**src/rtl/edge_counter_pkg.sv**
```systemverilog
// rtl/edge_counter_pkg.sv - shared edge-mode encodings and sizing helper for the edge counter bank
//
// Purpose: common definitions imported by edge_counter_chan and edge_counter_bank.
//   edge_mode_e : encodings for the EDGE_MODE parameter (rise / fall / both).
//   sel_width() : readout select width, max(1, clog2(nchan)).
package edge_counter_pkg;

  typedef enum logic [1:0] {
    EDGE_RISE = 2'd0,
    EDGE_FALL = 2'd1,
    EDGE_BOTH = 2'd2
  } edge_mode_e;

  // A single channel still needs a 1-bit select port.
  function automatic int sel_width(input int nchan);
    return (nchan <= 2) ? 1 : $clog2(nchan);
  endfunction

endpackage

```
**src/rtl/edge_counter_chan.sv**
```systemverilog
// rtl/edge_counter_chan.sv - one edge-detecting event counter with threshold and overflow flags
//
// Purpose: detects the configured edge on evt and counts it, wrapping or saturating
// at all-ones, with sticky hit (count reached thresh) and ovf flags.
// Ports:
//   clk, reset : clock, synchronous active-high reset
//   evt        : raw event level, synchronous to clk
//   en         : count enable (edge detector history tracks evt regardless)
//   clr        : synchronous clear of cnt/hit/ovf, wins over a same-cycle edge
//   thresh     : threshold compared against the post-increment count
//   cnt        : current count
//   hit, ovf   : sticky threshold and overflow flags
module edge_counter_chan
  import edge_counter_pkg::*;
#(
  parameter int WIDTH     = 8,
  parameter int EDGE_MODE = 0,
  parameter int SATURATE  = 1
) (
  input  logic             clk,
  input  logic             reset,
  input  logic             evt,
  input  logic             en,
  input  logic             clr,
  input  logic [WIDTH-1:0] thresh,
  output logic [WIDTH-1:0] cnt,
  output logic             hit,
  output logic             ovf
);

  logic             prev_q, prev_d;
  logic [WIDTH-1:0] cnt_q, cnt_d;
  logic             hit_q, hit_d;
  logic             ovf_q, ovf_d;

  logic             edge_det;
  logic             at_max;
  logic [WIDTH-1:0] inc_val;

  always_comb begin
    edge_det = evt & ~prev_q;
    if (EDGE_MODE == int'(EDGE_FALL)) begin
      edge_det = ~evt & prev_q;
    end else if (EDGE_MODE == int'(EDGE_BOTH)) begin
      edge_det = evt ^ prev_q;
    end
  end

  assign at_max  = (cnt_q == {WIDTH{1'b1}});
  // Natural WIDTH-bit wrap: all-ones + 1 gives 0.
  assign inc_val = cnt_q + {{(WIDTH-1){1'b0}}, 1'b1};

  always_comb begin
    prev_d = evt;
    cnt_d  = cnt_q;
    hit_d  = hit_q;
    ovf_d  = ovf_q;
    if (clr) begin
      cnt_d = '0;
      hit_d = 1'b0;
      ovf_d = 1'b0;
    end else if (en && edge_det) begin
      if (at_max) begin
        ovf_d = 1'b1;
      end
      // A saturated hold is not an increment, so hit is not re-evaluated.
      if (!at_max || (SATURATE == 0)) begin
        cnt_d = inc_val;
        if (inc_val == thresh) begin
          hit_d = 1'b1;
        end
      end
    end
  end

  always_ff @(posedge clk) begin
    if (reset) begin
      prev_q <= 1'b0;
      cnt_q  <= '0;
      hit_q  <= 1'b0;
      ovf_q  <= 1'b0;
    end else begin
      prev_q <= prev_d;
      cnt_q  <= cnt_d;
      hit_q  <= hit_d;
      ovf_q  <= ovf_d;
    end
  end

  assign cnt = cnt_q;
  assign hit = hit_q;
  assign ovf = ovf_q;

endmodule

```
**src/rtl/edge_counter_bank.sv**
```systemverilog
// rtl/edge_counter_bank.sv - bank of NCHAN edge event counters with registered readout mux
//
// Purpose: NCHAN independent edge counters sharing enable and threshold, plus a
// registered mux presenting the count of the selected channel.
// Ports:
//   CLK, RESET : clock, synchronous active-high reset
//   EVT        : per-channel raw event levels
//   EN         : global count enable
//   CLR        : per-channel synchronous clear
//   THRESH     : shared threshold
//   SEL        : readout channel select
//   XOUT       : registered count of channel SEL (0 when SEL >= NCHAN)
//   HIT, OVF   : per-channel sticky threshold / overflow flags
module edge_counter_bank
  import edge_counter_pkg::*;
#(
  parameter int NCHAN     = 4,
  parameter int WIDTH     = 8,
  parameter int EDGE_MODE = 0,
  parameter int SATURATE  = 1
) (
  input  logic                        CLK,
  input  logic                        RESET,
  input  logic [NCHAN-1:0]            EVT,
  input  logic                        EN,
  input  logic [NCHAN-1:0]            CLR,
  input  logic [WIDTH-1:0]            THRESH,
  input  logic [sel_width(NCHAN)-1:0] SEL,
  output logic [WIDTH-1:0]            XOUT,
  output logic [NCHAN-1:0]            HIT,
  output logic [NCHAN-1:0]            OVF
);

  logic [WIDTH-1:0] cnt [NCHAN];
  logic [WIDTH-1:0] xout_q, xout_d;

  for (genvar i = 0; i < NCHAN; i++) begin : g_chan
    edge_counter_chan #(
      .WIDTH     (WIDTH),
      .EDGE_MODE (EDGE_MODE),
      .SATURATE  (SATURATE)
    ) u_chan (
      .clk    (CLK),
      .reset  (RESET),
      .evt    (EVT[i]),
      .en     (EN),
      .clr    (CLR[i]),
      .thresh (THRESH),
      .cnt    (cnt[i]),
      .hit    (HIT[i]),
      .ovf    (OVF[i])
    );
  end

  // Loop compare keeps out-of-range selects (non power-of-two NCHAN) reading 0.
  always_comb begin
    xout_d = '0;
    for (int i = 0; i < NCHAN; i++) begin
      if (int'(SEL) == i) begin
        xout_d = cnt[i];
      end
    end
  end

  always_ff @(posedge CLK) begin
    if (RESET) begin
      xout_q <= '0;
    end else begin
      xout_q <= xout_d;
    end
  end

  assign XOUT = xout_q;

endmodule

```
**config.mk**
```make
export PLATFORM = ihp-sg13g2
export DESIGN_NAME = edge_counter_bank
export DESIGN_NICKNAME = d
export VERILOG_FILES = /design/src/rtl/edge_counter_pkg.sv /design/src/rtl/edge_counter_chan.sv /design/src/rtl/edge_counter_bank.sv
export SDC_FILE = /design/constraint.sdc
export NUM_CORES = 1
export LEC_CHECK = 0
export BUFFER_PORTS_ARGS = -buffer_cell sg13g2_buf_1
export CAP_MARGIN = 20
export CORE_UTILIZATION = 35
export CTS_BUF_LIST = sg13g2_buf_8
export CTS_CLUSTER_DIAMETER = 40
export DETAILED_ROUTE_END_ITERATION = 8
export GPL_ROUTABILITY_DRIVEN = 0
export PLACE_DENSITY = 0.5
export SYNTH_ARGS = -nofsm -noshare
export SYNTH_HDL_FRONTEND = slang
export SYNTH_HIERARCHICAL = 1
export SYNTH_SLANG_ARGS = --single-unit
```
**constraint.sdc**
```tcl
create_clock -name CLK -period 1.8 [get_ports CLK]
set_clock_uncertainty 0.15 [all_clocks]
set_input_delay 0.54 -clock CLK [delete_from_list [all_inputs] [get_ports CLK]]
set_output_delay 0.54 -clock CLK [all_outputs]
set_load 0.03 [all_outputs]
```
### Yosys cells after proc, flatten, opt, wreduce, memory -nomap -nowiden

Index checks and enable logic that the tools add are counted.

* muxes and demuxes: 4
* reductions and logical operators: 21
* bitwise logic cells: 12
* add/subtract/negate cells: 4
* equality and inequality tests: 11

Operator list (number)
* 8-bit by 1-bit adder with 8-bit output (second input constant): 4
* 8-bit equality test: 4
* 8-bit equality test (second input constant): 4
* 8-bit two-way mux: 4
* 2-bit AND reduction: 8
* 3-bit AND reduction: 4
* 1-bit inverter: 8
* 2-bit OR reduction: 4
* 1-bit AND: 4
* 2-bit equality test (second input constant): 2
* 1-bit logical AND: 4
* 2-bit by 1-bit equality test with 1-bit output (second input constant): 1
* 2-bit zero test: 1

* output and inout port bits: 16
* word-level logic and storage cells: 69
* bits in registers: 52

### Longest topological paths before layout

Gate-level depths: netlist of the first run.

* word-level depth: 5
* depth in mapped cells: 6
* mapped depth without buffers: 5

### Hierarchy

Netlist of the first run, hierarchy kept.

Modules (own cells, without submodules)
* edge_counter_chan: times used 4, area each 1375.3 um^2, seq. area each 538.9 um^2, cells an instance 90
* edge_counter_bank: times used 1, area each 867.3 um^2, seq. area each 391.9 um^2, cells an instance 27

### Least setup slack after synthesis of the first run

Ideal clock, no wire load.

* kind: input-to-reg
* start point: in EN
* end point: reg g_chan[3].u_chan.cnt_q[6]
* buffers on the path: 1
* arrival: 1.202 ns
* cell stages on the path: 5
* setup slack: 0.331 ns
* required time: 1.533 ns
* cells stage by stage: and3_1 > buf_1 > and4_1 > mux2_1 > and2_1

* word-level cells in the longest chain between the ends: 2

RTL lines
* start: declaration: RTL line edge_counter_bank.sv:25 `input logic EN,`
* 1-bit logical AND: RTL line edge_counter_chan.sv:62 `end else if (en && edge_det) begin`
* 2-bit AND reduction (no source line)
* end signal: assignment: RTL line edge_counter_chan.sv:84 `cnt_q <= cnt_d;`
* end: declaration: RTL line edge_counter_chan.sv:32 `logic [WIDTH-1:0] cnt_q, cnt_d;`

No other way between the ends.
A chain may end at the register's enable or synchronous reset.

### Worst setup path after layout of the first run

* start point: in THRESH[3]
* end point: reg g_chan[0].u_chan.hit_q

* word-level cells in the longest chain between the ends: 2

RTL lines
* start: declaration: RTL line edge_counter_bank.sv:27 `input logic [WIDTH-1:0] THRESH,`
* 8-bit equality test: RTL line edge_counter_chan.sv:69 `if (inc_val == thresh) begin`
* 3-bit AND reduction (no source line)
* end signal: assignment: RTL line edge_counter_chan.sv:85 `hit_q <= hit_d;`
* end: declaration: RTL line edge_counter_chan.sv:33 `logic hit_q, hit_d;`

No other way between the ends.

==> results.json, run 1 <==
{
  "p_leak_nw": 679.4,
  "grt_antenna_before_repair": 0,
  "drc_errors": 0,
  "die_w_microns": 169.9,
  "cp_slowest_cell": "buf_1",
  "place_ws_ps": 114.9,
  "cp.arrival_ps": 1400,
  "yosys.area.top_type": "dfrbpq_1",
  "layout_setup_ws_ps": 312.6,
  "hold_start": "g_chan[3].u_chan/ovf",
  "crit_chain": "buf_1 > buf_1 > nand2b_1 > o21ai_1 > nand3_1 > nor4_1 > a21o_1",
  "ys_types": 27,
  "dp_hpwl_microns": 9564,
  "grt_setup_unrepaired": "no",
  "ys_seq_elements": 52,
  "synth_area_per_cell_sq_um": 16.46,
  "synth_common_cells": "dfrbpq_1, nor2_1, nand2b_1, xor2_1",
  "p_per_area_mw_per_mm2": 336.4,
  "grt_pass1_wl_microns": 19320,
  "synth_warnings": 7,
  "cp_max_fo": 8,
  "grt_usage_pct": 5.971,
  "critical_path_class": "in2reg",
  "drive_above_1_share_pct": 2.621,
  "clock-root-buffer": "buf_8",
  "reg2reg_setup_slack_ps": 340,
  "yosysMostFrequentCell": "dfrbpq_1",
  "multiInputGateArea_sq_mm": 0.003382,
  "final_nets": 515,
  "cts_buffer_depth": 2,
  "synth_top_area_share_pct": 40.00,
  "cts_buffers": 9,
  "timing.setup.tns_ps": 0,
  "grt_max_degree": 9,
  "die_h_microns": 169.9,
  "holdBufCountCts": 0,
  "cp.required_ps": 1710,
  "ant_nets": 0,
  "holdPathStages": 2,
  "post-cts-setup-buffer-count": 0,
  "start_util_pct": 35.82,
  "clock_sinks": 52,
  "max_cap_viol_count": 0,
  "final_max_slew_viol_count": 0,
  "viasPerCell": 5.827,
  "hold_class": "reg2reg",
  "vdd_ir_drop_max_uv": 4475,
  "metal3_usage_pct": 8.990,
  "grt.busiest_layer": "Metal2",
  "fp-row-count": 35,
  "drtIter0Drc": 117,
  "routedWlPerCell_microns": 24.44,
  "clock_latency_ps": 170,
  "reg2reg_from": "g_chan[1].u_chan/cnt[2]",
  "crit_path_start_kind": "input port",
  "tap_cells": 0,
  "grt-ovfl-total": 0,
  "outcome": "finished, final reports clean",
  "cpMostUsedCell": "buf_1",
  "r2r_cells": 5,
  "reg2reg_to": "g_chan[1].u_chan/cnt[2]",
  "finalCritPeriodShare_pct": 82.63,
  "fillers": 1165,
  "worst_pin_slew_ps": 323.3,
  "wirelength_microns": 12120,
  "vias": 2890,
  "min_to": "g_chan[3].u_chan/ovf",
  "netlist_area_sq_mm": 0.006369,
  "cts_resized": 0,
  "hold_violations": 0,
  "grt_util_metal4_pct": 0,
  "slew_headroom_pct": 87.11,
  "htreeDepth": 3,
  "firstDrtPassIters": 4,
  "drv_fanout": 0,
  "cts_tree": "built",
  "max_freq_ghz": 0.6723,
  "grt.metal2_usage_pct": 15.63,
  "end_kind": "flip-flop",
  "num_antenna_cells": 0,
  "seq_area_sq_mm": 0.002547,
  "period_needed_ps": 1487,
  "syn_inst": 387,
  "area_growth_pct": 12.02,
  "die_area_sq_mm": 0.02886,
  "synthTopCellsByArea": "dfrbpq_1, xor2_1, mux4_1",
  "slowest_delay_ps": 150,
  "core-area_sq_mm": 0.01778,
  "ys_seq_area_share_pct": 40.00,
  "grt_pass1_vias": 2848,
  "ios": 37,
  "ys.flop_type": "dfrbpq_1",
  "finalSetupViolations": 0,
  "clk_transition_reported_paths_ps": 30,
  "io_buffers": 36
}
-- worst max-delay path: cells and delay by family --
kind / cells / cell delay, ps
AOI/OAI and AO/OA: 2 / 230
buffers and inverters: 2 / 250
and+or+nand+nor: 3 / 370
-- kinds of logic after synthesis --
group	after synthesis	synth area share (%)
XOR/XNOR	40	9.117
flip-flops	52	40.00
buffers and inverters	30	6.325
AND/OR/NAND/NOR	196	28.95
multiplexers	20	8.205
AO/OA/AOI/OAI	44	6.838
other	5	0.5698
-- metal layers --
| layer | vias up | part of all wire (%) | wire length [microns] |
|---|---|---|---|
| Metal1 | 1551 | - | - |
| Metal2 | 1292 | 51 | 6171 |
| Metal3 | 47 | 45 | 5443 |
| Metal4 | 0 | 4.2 | 505 |
| Metal5 | - | 0 | 0 |
-- flip-flops by register name (all words and copies together), names as in the netlist --
register and count:
g_chan.u_chan/cnt 32, XOUT 8, g_chan.u_chan/hit 4, g_chan.u_chan/ovf 4, g_chan.u_chan/prev_q 4
-- area by class of cell --
class	instances	area share [%]
clock buffers	9	2.976
clock inverters	4	0.3052
inverters	12	0.9156
multi-input cells	300	47.41
flip-flops and latches	52	35.71
tie cells	52	5.290
repair buffers	67	7.401
-- per-stage QoR --
stage               utilization [%]  hold slack [ps]  area [sq um]  instances  power (mW)
floorplan                         -            137.7          6710        434       1.699
global placement              38.81            127.3          6900        483       1.747
detailed placement            38.81            128.2          6900        483       1.748
CTS                           40.12            137.3          7134        496       2.433
global route                  40.12            156.5          7134        496       2.505
finish                        40.12            134.7          7134        496       2.400
-- how the worst max path moves through the flow --
stage / end / cells past startpoint / startpoint
after detailed placement: g_chan[1].u_chan/cnt[6] / 5 / EN
after CTS: g_chan[1].u_chan/cnt[6] / 5 / EN
after floorplan: g_chan[3].u_chan/cnt[6] / 5 / EN
after global routing: g_chan[2].u_chan/cnt[2] / 5 / g_chan[2].u_chan/cnt[2]
final: g_chan[0].u_chan/hit / 7 / THRESH[3]
after global placement: g_chan[1].u_chan/cnt[6] / 5 / EN
-- cell usage in the layout (no fill, tap or decap), types with 4 or more instances in the layout --
master / synthesis / layout
a21oi_1: 24 / 24
o21ai_1: 12 / 12
a221oi_1: 4 / 4
tiehi: 5 / 52
or2_1: 4 / 4
mux4_1: 8 / 8
xnor2_1: 12 / 12
buf_8: 8 / 11
a21o_1: 4 / 4
inv_1: 12 / 16
nand3b_1: 8 / 8
nand2_1: 12 / 12
nor3_1: 4 / 4
nor2b_1: 24 / 24
xor2_1: 28 / 28
and3_1: 12 / 12
nor2_1: 40 / 40
and2_1: 12 / 12
nand2b_1: 32 / 32
and4_1: 8 / 8
mux2_1: 12 / 12
buf_1: 8 / 63
nand3_1: 16 / 16
nor4_1: 4 / 4
nand4_1: 20 / 20
dfrbpq_1: 52 / 52
-- power breakdown --
| part | switching [mW] | internal, mW | total (mW) |
|---|---|---|---|
| Sequential | 0.00296 | 1.57 | 1.57 |
| Combinational | 0.0852 | 0.0729 | 0.158 |
| Clock | 0.292 | 0.375 | 0.667 |
Note: power is estimated with default switching activity, not from simulation.
==> inputs of run 2 (changes only) <==
==> constraint.sdc (replaced) <==
create_clock -name CLK -period 1.4 [get_ports CLK]
set_clock_uncertainty 0.15 [all_clocks]
set_input_delay 0.42 -clock CLK [delete_from_list [all_inputs] [get_ports CLK]]
set_output_delay 0.42 -clock CLK [all_outputs]
set_load 0.03 [all_outputs]
==> run 2 against run 1 <==
  * First-iteration DRC count rose by 22%
  * Critical path depth shrank 2
  * Highest routed layer unchanged
  * Clock-buffer cell count unchanged
  * Final cell count up 8.9%
  * Design area rose by 6.1%
  * Sequential cell count unchanged
  * Worst hold slack got worse by 4.5 ps
  * Sequential share of layout area decreased by 2.0 points
  * Via count grew 2.1%
  * Non-clock buffer count increased by 44
  * Die area did not move
  * Critical endpoint is now g_chan[2].u_chan/cnt[6]
==> results.json, run 2 (synthesis results as in run 1) <==
{
  "fillers": 1152,
  "die_w_microns": 169.9,
  "max_freq_ghz": 0.7595,
  "viasPerCell": 5.463,
  "finalCritPeriodShare_pct": 94.05,
  "outcome": "finished, final reports clean",
  "vdd_ir_drop_max_uv": 3852,
  "hold_start": "g_chan[3].u_chan/ovf",
  "final_cell_mix": "buf_1, tiehi, dfrbpq_1, nor2_1, nand2b_1",
  "final_max_slew_viol_count": 0,
  "final_nets": 559,
  "firstDrtPassIters": 4,
  "slew_headroom_pct": 90.82,
  "startpoint": "g_chan[2].u_chan/cnt[1]",
  "cts_tree": "built",
  "crit_path_start_kind": "flip-flop",
  "grt_antenna_before_repair": 0,
  "grt_pass1_vias": 3138,
  "finalSetupViolations": 0,
  "maxUsedRoutingLayer": "Metal4",
  "wirelength_metal2_microns": 6772,
  "holdBufCountCts": 0,
  "hold_class": "reg2reg",
  "final_cells": 540,
  "final_util_pct": 42.57,
  "tap_cells": 0,
  "area_growth_pct": 18.86,
  "reg2reg_from": "g_chan[2].u_chan/cnt[1]",
  "r2r_cells": 5,
  "clock-root-buffer": "buf_8",
  "hold_violations": 0,
  "cts_buffers": 9,
  "drc_errors": 0,
  "drtIter0Drc": 143,
  "period_needed_ps": 1317,
  "ios": 37,
  "htreeDepth": 3,
  "grt_pass1_wl_microns": 20190,
  "num_antenna_cells": 0,
  "dp_hpwl_microns": 10040,
  "clk_transition_reported_paths_ps": 30,
  "io_buffers": 36,
  "grt_setup_unrepaired": "no",
  "end_kind": "flip-flop",
  "cts_resized": 0,
  "fp-row-count": 35,
  "drv_fanout": 0,
  "routedWlPerCell_microns": 22.65,
  "p_total_mw": 3.117,
  "final_common_cell": "buf_1",
  "clock_latency_ps": 180,
  "cp.arrival_ps": 1230,
  "drive_above_1_share_pct": 6.296,
  "die_area_sq_mm": 0.02886,
  "place_inst": 527,
  "largest_reg_flops": 32,
  "grt-ovfl-total": 0,
  "p_leak_nw": 658.2,
  "worst_pin_slew_ps": 230.2,
  "start_util_pct": 35.82,
  "wirelength_microns": 12230,
  "cp.required_ps": 1310,
  "max_cap_viol_count": 0,
  "grt_max_degree": 9,
  "ant_nets": 0,
  "hold_ws_ps": 130.2,
  "wl_metal4_microns": 162,
  "holdPathStages": 2,
  "grt_usage_pct": 6.168,
  "cp_max_fo": 5,
  "critical_path_class": "reg2reg",
  "clock_sinks": 52,
  "vias": 2950,
  "timing.setup.tns_ps": 0,
  "dr_wl_metal3_microns": 5298,
  "p_per_area_mw_per_mm2": 411.7,
  "core-area_sq_mm": 0.01778,
  "cts_buffer_depth": 2,
  "die_h_microns": 169.9,
  "post-cts-setup-buffer-count": 0
}
==> run 2: layout make-up <==
type                    instances  area, sq um  share of cell area, %
clock buffers                   9        212.3                  2.804
flip-flops and latches         52         2549                  33.68
clock inverters                 4        21.77                 0.2876
repair buffers                111        938.0                  12.39
multi-input cells             300         3406                  44.99
inverters                      12        65.32                 0.8629
tie cells                      52        377.4                  4.986
==> run 2: power breakdown <==
group | internal (mW) | switching (mW)
clock | 0.482 | 0.379
sequential | 2.02 | 0.00204
combinational | 0.115 | 0.117
==> run 2: through the flow <==
| stage | cell area, sq um | setup WS (ps) |
|---|---|---|
| 2_1_floorplan | 6710 | 51.32 |
| 3_3_place_gp | 7283 | -153.8 |
| 3_5_place_dp | 7283 | -133.6 |
| 4_1_cts | 7517 | 20.86 |
| 5_1_grt | 7570 | 1.374 |
| 6_report | 7570 | 83.37 |
==> run 2: critical path, stage by stage (launching register included) <==
cell and delay (ps):
dfrbpq_1 230, and4_1 270, buf_1 130, and4_1 180, mux2_1 160, and2_1 80
==> run 2: per-layer routing <==
layer | GRT usage, % | vias to the layer above
Metal1 | - | 1641
Metal2 | 15.55 | 1279
Metal3 | 9.744 | 30
Metal4 | 0 | 0
Metal5 | 0 | -
==> run 2: worst paths after layout <==
| path | end | slack [ps] |
|---|---|---|
| worst min register to register | g_chan[3].u_chan/ovf | 130 |
| worst max register to register | g_chan[2].u_chan/cnt[6] | 80 |
| worst max-delay path | g_chan[2].u_chan/cnt[6] | 80 |
| worst min-delay path | g_chan[3].u_chan/ovf | 130 |
==> inputs of run 3 (changes only) <==
--- a/config.mk
+++ b/config.mk
@@ -13,6 +13,7 @@
 export DETAILED_ROUTE_END_ITERATION = 8
 export GPL_ROUTABILITY_DRIVEN = 0
 export PLACE_DENSITY = 0.5
+export SETUP_SLACK_MARGIN = 0.15
 export SYNTH_ARGS = -nofsm -noshare
 export SYNTH_HDL_FRONTEND = slang
 export SYNTH_HIERARCHICAL = 1
==> constraint.sdc (replaced) <==
create_clock -name CLK -period 1.55 [get_ports CLK]
set_clock_uncertainty 0.15 [all_clocks]
set_input_delay 0.465 -clock CLK [delete_from_list [all_inputs] [get_ports CLK]]
set_output_delay 0.465 -clock CLK [all_outputs]
set_load 0.03 [all_outputs]
==> run 3 against run 2 <==
  * Critical path type is now in2reg
  * Wire length grew 2.4%
  * Sequential cell count unchanged
  * Via count shrank 0.17%
  * Largest cell class unchanged
==> results.json, run 3 (synthesis results as in run 1) <==
{
  "outcome": "finished, final reports clean",
  "fp-row-count": 35,
  "reg2reg_setup_slack_ps": 240,
  "dr_wl_metal3_microns": 5413,
  "dp_hpwl_microns": 9893,
  "wl_metal4_microns": 252,
  "finalCritPeriodShare_pct": 87.18,
  "max_cap_viol_count": 0,
  "grt_setup_unrepaired": "yes",
  "drv_fanout": 0,
  "vias": 2945,
  "final_common_cell": "buf_1",
  "cts_tree": "built",
  "viasPerCell": 5.599,
  "routedWlPerCell_microns": 23.82,
  "cts_buffers": 9,
  "final_cell_mix": "buf_1, dfrbpq_1, tiehi, nor2_1, nand2b_1",
  "die_h_microns": 169.9,
  "period_needed_ps": 1351,
  "clock_latency_ps": 180,
  "slew_headroom_pct": 89.61,
  "vdd_ir_drop_max_uv": 4915,
  "area_growth_pct": 17.18,
  "htreeDepth": 3,
  "clock_sinks": 52,
  "final_cells": 526,
  "grt_pass1_vias": 2908,
  "p_leak_nw": 667.2,
  "cp_max_fo": 3,
  "grt_pass1_wl_microns": 19680,
  "p_per_area_mw_per_mm2": 378.6,
  "drive_above_1_share_pct": 5.513,
  "multiInputGateArea_sq_mm": 0.003406,
  "holdBufCountCts": 0,
  "final_max_slew_viol_count": 0,
  "grt-ovfl-total": 0,
  "hold_violations": 0,
  "final_nets": 545,
  "clock-root-buffer": "buf_8",
  "num_antenna_cells": 0,
  "cp.required_ps": 1470,
  "worst_pin_slew_ps": 260.6,
  "drtIter0Drc": 203,
  "crit_path_start_kind": "input port",
  "wirelength_microns": 12530,
  "die_w_microns": 169.9,
  "cp.arrival_ps": 1270,
  "clk_transition_reported_paths_ps": 30,
  "die_area_sq_mm": 0.02886,
  "cts_buffer_depth": 2,
  "postPlaceCellArea_sq_mm": 0.007161,
  "critical_path_class": "in2reg",
  "hold_class": "reg2reg",
  "ant_nets": 0,
  "grt_antenna_before_repair": 0,
  "ios": 37,
  "core-area_sq_mm": 0.01778,
  "seq_area_sq_mm": 0.002547,
  "max_freq_ghz": 0.7400,
  "firstDrtPassIters": 4,
  "finalSetupViolations": 0,
  "final_cell_area_sq_mm": 0.007463,
  "drc_errors": 0,
  "io_buffers": 36,
  "wirelength_metal2_microns": 6862,
  "end_kind": "flip-flop",
  "start_util_pct": 35.82,
  "grt_usage_pct": 6.106,
  "grt_max_degree": 9,
  "largest_reg_flops": 32,
  "p_total_mw": 2.826,
  "tap_cells": 0,
  "place_inst": 509,
  "fillers": 1136
}
[run 3: cell count changes in the layout (fill, tap and decap cells not counted), moves of 2 or more]
cell     before  now
nor2b_1      24   22
buf_1        92   85
buf_2        11    4
nor2b_2       0    2
and4_2        1    3
and4_1        7    5
[run 3: final timing paths]
kind	start	to	cells after the start
hold / removal	g_chan[3].u_chan/ovf	g_chan[3].u_chan/ovf	2
setup reg to reg	g_chan[1].u_chan/cnt[1]	g_chan[1].u_chan/hit	5
hold reg to reg	g_chan[3].u_chan/ovf	g_chan[3].u_chan/ovf	2
setup / recovery	THRESH[2]	g_chan[0].u_chan/hit	7
[run 3: critical path: stages]
cell      delay (ps)
buf_2             70
buf_8             80
xnor2_1          110
mux2_1           160
nand3b_1         100
a221oi_1         160
a21o_1           130
[run 3: timing repair]
action | in CTS | in global routing
hold endpoints to repair | 0 | 0
setup endpoints to repair | 0 | 10
resized for setup | 0 | 12
setup buffers | 0 | 4
[run 3: metrics by stage]
stage / utilization (%) / TNS [ps] / worst slack [ps] / hold slack, ps
final: 41.97 / 0 / 198.7 / 131.6
after global routing: 41.97 / 0 / 141.1 / 163.5
after CTS: 41.59 / 0 / 191.0 / 133.5
after detailed placement: 40.28 / -0.3412 / -0.3412 / 123.4
after global placement: 40.28 / -7.200 / -7.200 / 123.1
after floorplan: - / 0 / 156.3 / 137.7
[run 3: area by class of cell]
type                            instances  share of cell area (%)
Timing Repair Buffer                   97                   11.16
Sequential cell                        52                   34.14
Multi-Input combinational cell        300                   45.64
Clock inverter                          4                  0.2918
Clock buffer                            9                   2.845
Tie cell                               52                   5.057
Inverter                               12                  0.8753
[run 3: where the power goes]
| group | internal (mW) | switching (mW) |
|---|---|---|
| Combinational | 0.0999 | 0.104 |
| Clock | 0.436 | 0.358 |
| Sequential | 1.83 | 0.00318 |
| Total | 2.36 | 0.464 |
[run 3: per-layer routing]
metal / up-vias / track usage, % / part of all wire (%)
Metal3: 35 / 9.416 / 43
Metal1: 1604 / - / -
Metal4: 0 / 0 / 2.0
Metal5: - / 0 / 0
Metal2: 1306 / 15.69 / 55
